$ cat src/rtl/memory_unit.sv
// Single-port RAM for the processor datapath: synchronous write from bus_1,
// asynchronous read of the addressed word onto mem_word.
module memory_unit #(
   parameter int ADDR_WIDTH = 8,
   parameter int DATA_WIDTH = 8
) (
   input  logic                  clk,
   input  logic                  rst,
   input  logic [ADDR_WIDTH-1:0] address,
   input  logic [DATA_WIDTH-1:0] bus_1,
   input  logic                  write,
   output logic [DATA_WIDTH-1:0] mem_word
);

   localparam int DEPTH = 2 ** ADDR_WIDTH;

   logic [DATA_WIDTH-1:0] mem [DEPTH];

   // Reset clears every word and takes priority over a write on the same edge.
   always_ff @(posedge clk) begin
      if (rst) begin
         for (int i = 0; i < DEPTH; i++) begin
            mem[i] <= '0;
         end
      end else if (write) begin
         mem[address] <= bus_1;
      end
   end

   // No bypass: a same-address write only becomes visible after the edge.
   assign mem_word = mem[address];

endmodule

$ cat config.mk
export PLATFORM = asap7
export DESIGN_NAME = memory_unit
export DESIGN_NICKNAME = d
export VERILOG_FILES = /design/src/rtl/memory_unit.sv
export SDC_FILE = /design/constraint.sdc
export NUM_CORES = 2
export LEC_CHECK = 0
export ABC_CLOCK_PERIOD_IN_PS = 240
export BUFFER_PORTS_ARGS = -buffer_cell BUFx2_ASAP7_75t_R
export CORE_ASPECT_RATIO = 0.5
export CORE_UTILIZATION = 59
export CORNER = BC
export CTS_BUF_LIST = BUFx4_ASAP7_75t_R BUFx8_ASAP7_75t_R
export CTS_CLUSTER_SIZE = 25
export DETAILED_ROUTE_END_ITERATION = 8
export GPL_ROUTABILITY_DRIVEN = 0
export PLACE_DENSITY = 0.8
export SLEW_MARGIN = 20
export SYNTH_ARGS = -nofsm -noshare
export SYNTH_HDL_FRONTEND = slang
export SYNTH_SLANG_ARGS = --single-unit
export TNS_END_PERCENT = 1
$ cat constraint.sdc
# times in ps, capacitances in fF
create_clock -name clk -period 240 [get_ports clk]
set_clock_uncertainty 15 [all_clocks]
set_input_delay 24 -clock clk [delete_from_list [all_inputs] [get_ports clk]]
set_output_delay 24 -clock clk [all_outputs]
set_load 1 [all_outputs]
==> flow_summary_export.csv <==
group,metric,value,unit
clocking,cts_tree,"built",
timing,timing.final.crit_share,158.1,%
layout,seqCellArea,597.2,µm²
timing,slew_headroom,26.75,%
floorplan,core_area,2487,µm²
global_route,grt_pass1_vias,97360,
critical_path,crit_family,"compound AO/OA/AOI/OAI gates",
layout,final_cell_area,1656,µm²
power_and_ir_drop,swShare,24.15,%
clocking,clk_pin_slew_worst_paths,15,ps
timing,tightest_slew,234.4,ps
layout,area_growth,11.66,%
synth,syn_nets,11270,
critical_path,cp_max_fo,57,
route,initialDrtViolationCount,3722,
critical_path,crit_buf_inv,4,
power_and_ir_drop,p_comb_share,10.1,%
synth,synth.ff_latch_count,2048,
power_and_ir_drop,pwr-share-seq,50.0,%
layout,reg_top3,"mem (2048)",
worst_hold_path,min_to,"mem[137][1]",
floorplan,die_w,72.89,µm
clocking,cts_max_path_buffers,4,
clocking,htreeDepth,4,
synth,ys_seq_area_share,40.28,%
critical_path,cp_cell_sequence,"BUFx8, BUFx6f, BUFx24, OA211x2, OA33x2, AO21x1, AND4x1, OA22x2, OA211x2, BUFx3",
worst_hold_path,hold_path.startpoint,"address[2]",
power_and_ir_drop,p_leak,1284,nW
power_and_ir_drop,intPower,19.65,mW
power_and_ir_drop,clkPwrFrac,39.9,%
global_route,grt_max_degree,90,
layout,drive_above_1_share,47.02,%
clocking,clockRootBuffer,"BUFx8",
critical_path,cp_slowest_stage_delay,47,ps
place,place_ws,-102.6,ps
place,place_inst,12280,
power_and_ir_drop,finalPower,25.91,mW
status,outcome,"finished, violations left",
status,violations,"negative setup slack",
clocking,cts.sinks,2048,
layout,regMostFlops,"mem",
synth,synthesis.area,1483,µm²
floorplan,die_area,2730,µm²
layout,multiInputGateArea,742.4,µm²
timing,final_hold_viol_count,0,
layout,fin_cells,12720,
floorplan,rows,130,
timing,slew_violations,0,
layout,fill_cells,11820,
critical_path,arrival,340,ps
critical_path,reg2reg_slack,115,ps
timing,grt_setup_unrepaired,"yes",
route,wl_per_cell,2.947,µm
layout,layout_common_cells,"2048 x OA21x2, 2048 x DFFHQNx1, 1664 x OAI21x1",
worst_hold_path,whs_path_depth,7,
global_route,grt_first_pass_wirelength,55670,µm
place,portBuffers,26,
flow_run,maxCapViolations,0,
route,postRouteAntennaNets,0,
synth,synth_area_per_cell,0.1317,µm²
route,viasPerCell,8.905,
global_route,grt_overflow,0,
route,first_pass_iters,6,
critical_path,r2r_cells,5,
place,dp_hpwl,25270,µm
clocking,cts_made_buffers,213,
route,routed_wirelength,37500,µm
timing,fmax,2636,MHz
critical_path,criticalPathCategory,"in2out",
power_and_ir_drop,power-per-cell-area,15650,nW/µm²
route,vias,113300,
timing,setup_viol_count_final,58,
route,wl_m2,12090,µm
synth,synth_warnings,1,
critical_path,cp_slowest_cell,"OA211x2",
layout,fin_nets,12200,
floorplan,start_util,59.62,%
critical_path,start_kind,"primary input",
critical_path,r2r_end,"mem[177][2]",
layout,largest_register_ffs,2048,
place,placed_area,1594,µm²
timing,fin_crit,379.4,ps
synth,synth_cells,11260,
route,m4WireLength,7014,µm
layout,n_antenna_cell,0,
clocking,clock_latency,99,ps
critical_path,worstReg2RegStart,"mem[177][2]",
power_and_ir_drop,net-switching-power,6.257,mW
route,drc,0,
timing,setup_slack,-139.4,ps
route,wl_m3,17350,µm
synth,yosysUniqueCellTypes,27,
worst_hold_path,hp-class,"in2reg",
timing,finalSetupTns,-1538,ps
global_route,grtUsageTotal,16.01,%
critical_path,required,201,ps
critical_path,cp_common_cell,"OA211x2",
power_and_ir_drop,vdd_drop_max,0.007017,V
floorplan,die_y,37.45,µm
critical_path,end_kind,"output pin",
floorplan,ios,27,
metal layers:
layer / part of all wire [%] / up-vias / GRT usage (%)
M2: 32 / 61130 / 39.07
M7: 0 / - / 0
M5: 2.6 / 45 / 2.575
M1: - / 41660 / -
M6: 0.24 / 2 / 0.1730
M3: 46 / 9655 / 30.89
M4: 19 / 828 / 5.817
per-stage QoR:
step	util, %	hold slack, ps
after CTS	66.57	0.09917
after floorplan	-	29.89
after global routing	66.57	9.706
after detailed placement	64.10	30.80
final	66.57	18.40
after global placement	64.10	30.26
timing repair:
item,in CTS,in global routing
hold buffers,76,0
pin swaps,23,2
endpoints found under the setup margin,8,35
hold endpoints to repair,1935,0
resized for setup,11,2
setup buffers,3,1
how the worst max path moves through the flow:
stage	cells after the start	slack (ps)	startpoint	end
2_1_floorplan	11	-9	address[1]	mem_word[0]
3_3_place_gp	11	-104	address[1]	mem_word[1]
3_5_place_dp	11	-103	address[1]	mem_word[1]
4_1_cts	8	-133	mem[222][5]	mem_word[5]
5_1_grt	8	-132	mem[134][5]	mem_word[5]
6_report	10	-139	address[1]	mem_word[6]
worst min-delay path: stages:
cell	delay (ps)
BUFx2	17
INVx1	11
AND2x2	20
BUFx2	17
BUFx3	21
AO32x1	20
OA21x2	11
power groups by stage:
stage	clock network [mW]	registers [mW]	logic, mW
2_1_floorplan	0	13.4	2.04
3_3_place_gp	0	13.4	2.53
3_5_place_dp	0	13.4	2.53
4_1_cts	10.3	13.0	2.58
5_1_grt	10.7	12.9	2.68
6_report	10.3	12.9	2.63
cell families after synthesis:
family | share of synthesized area, %
AOI/OAI and AO/OA | 41.68
DFF | 40.28
buffers and inverters | 9.675
and+or+nand+nor | 8.366
cell usage after synthesis, drive strengths merged:
master / instances / area share, %
OA33: 256 / 2.5
OR4: 1 / 0.0079
OR3: 32 / 0.19
OA22: 8 / 0.079
DFFHQN: 2048 / 40
AO32: 384 / 3.0
AND2: 11 / 0.089
OA21: 2048 / 14
BUF: 1284 / 6.6
NAND2: 1255 / 7.6
AO21: 128 / 0.76
AND4: 35 / 0.24
OAI21: 1664 / 13
NOR2: 19 / 0.12
OA211: 1032 / 8.1
INV: 1032 / 3.0
AND3: 3 / 0.018
OR2: 15 / 0.10
layout make-up:
type | count | area share, %
Sequential cell | 2048 | 36.07
Inverter | 1032 | 2.733
Multi-Input combinational cell | 6891 | 44.84
Clock buffer | 343 | 3.259
Timing Repair Buffer | 1999 | 12.31
Clock inverter | 19 | 0.09159
Tap cell | 392 | 0.6904
(Power assumes the default switching activity.)
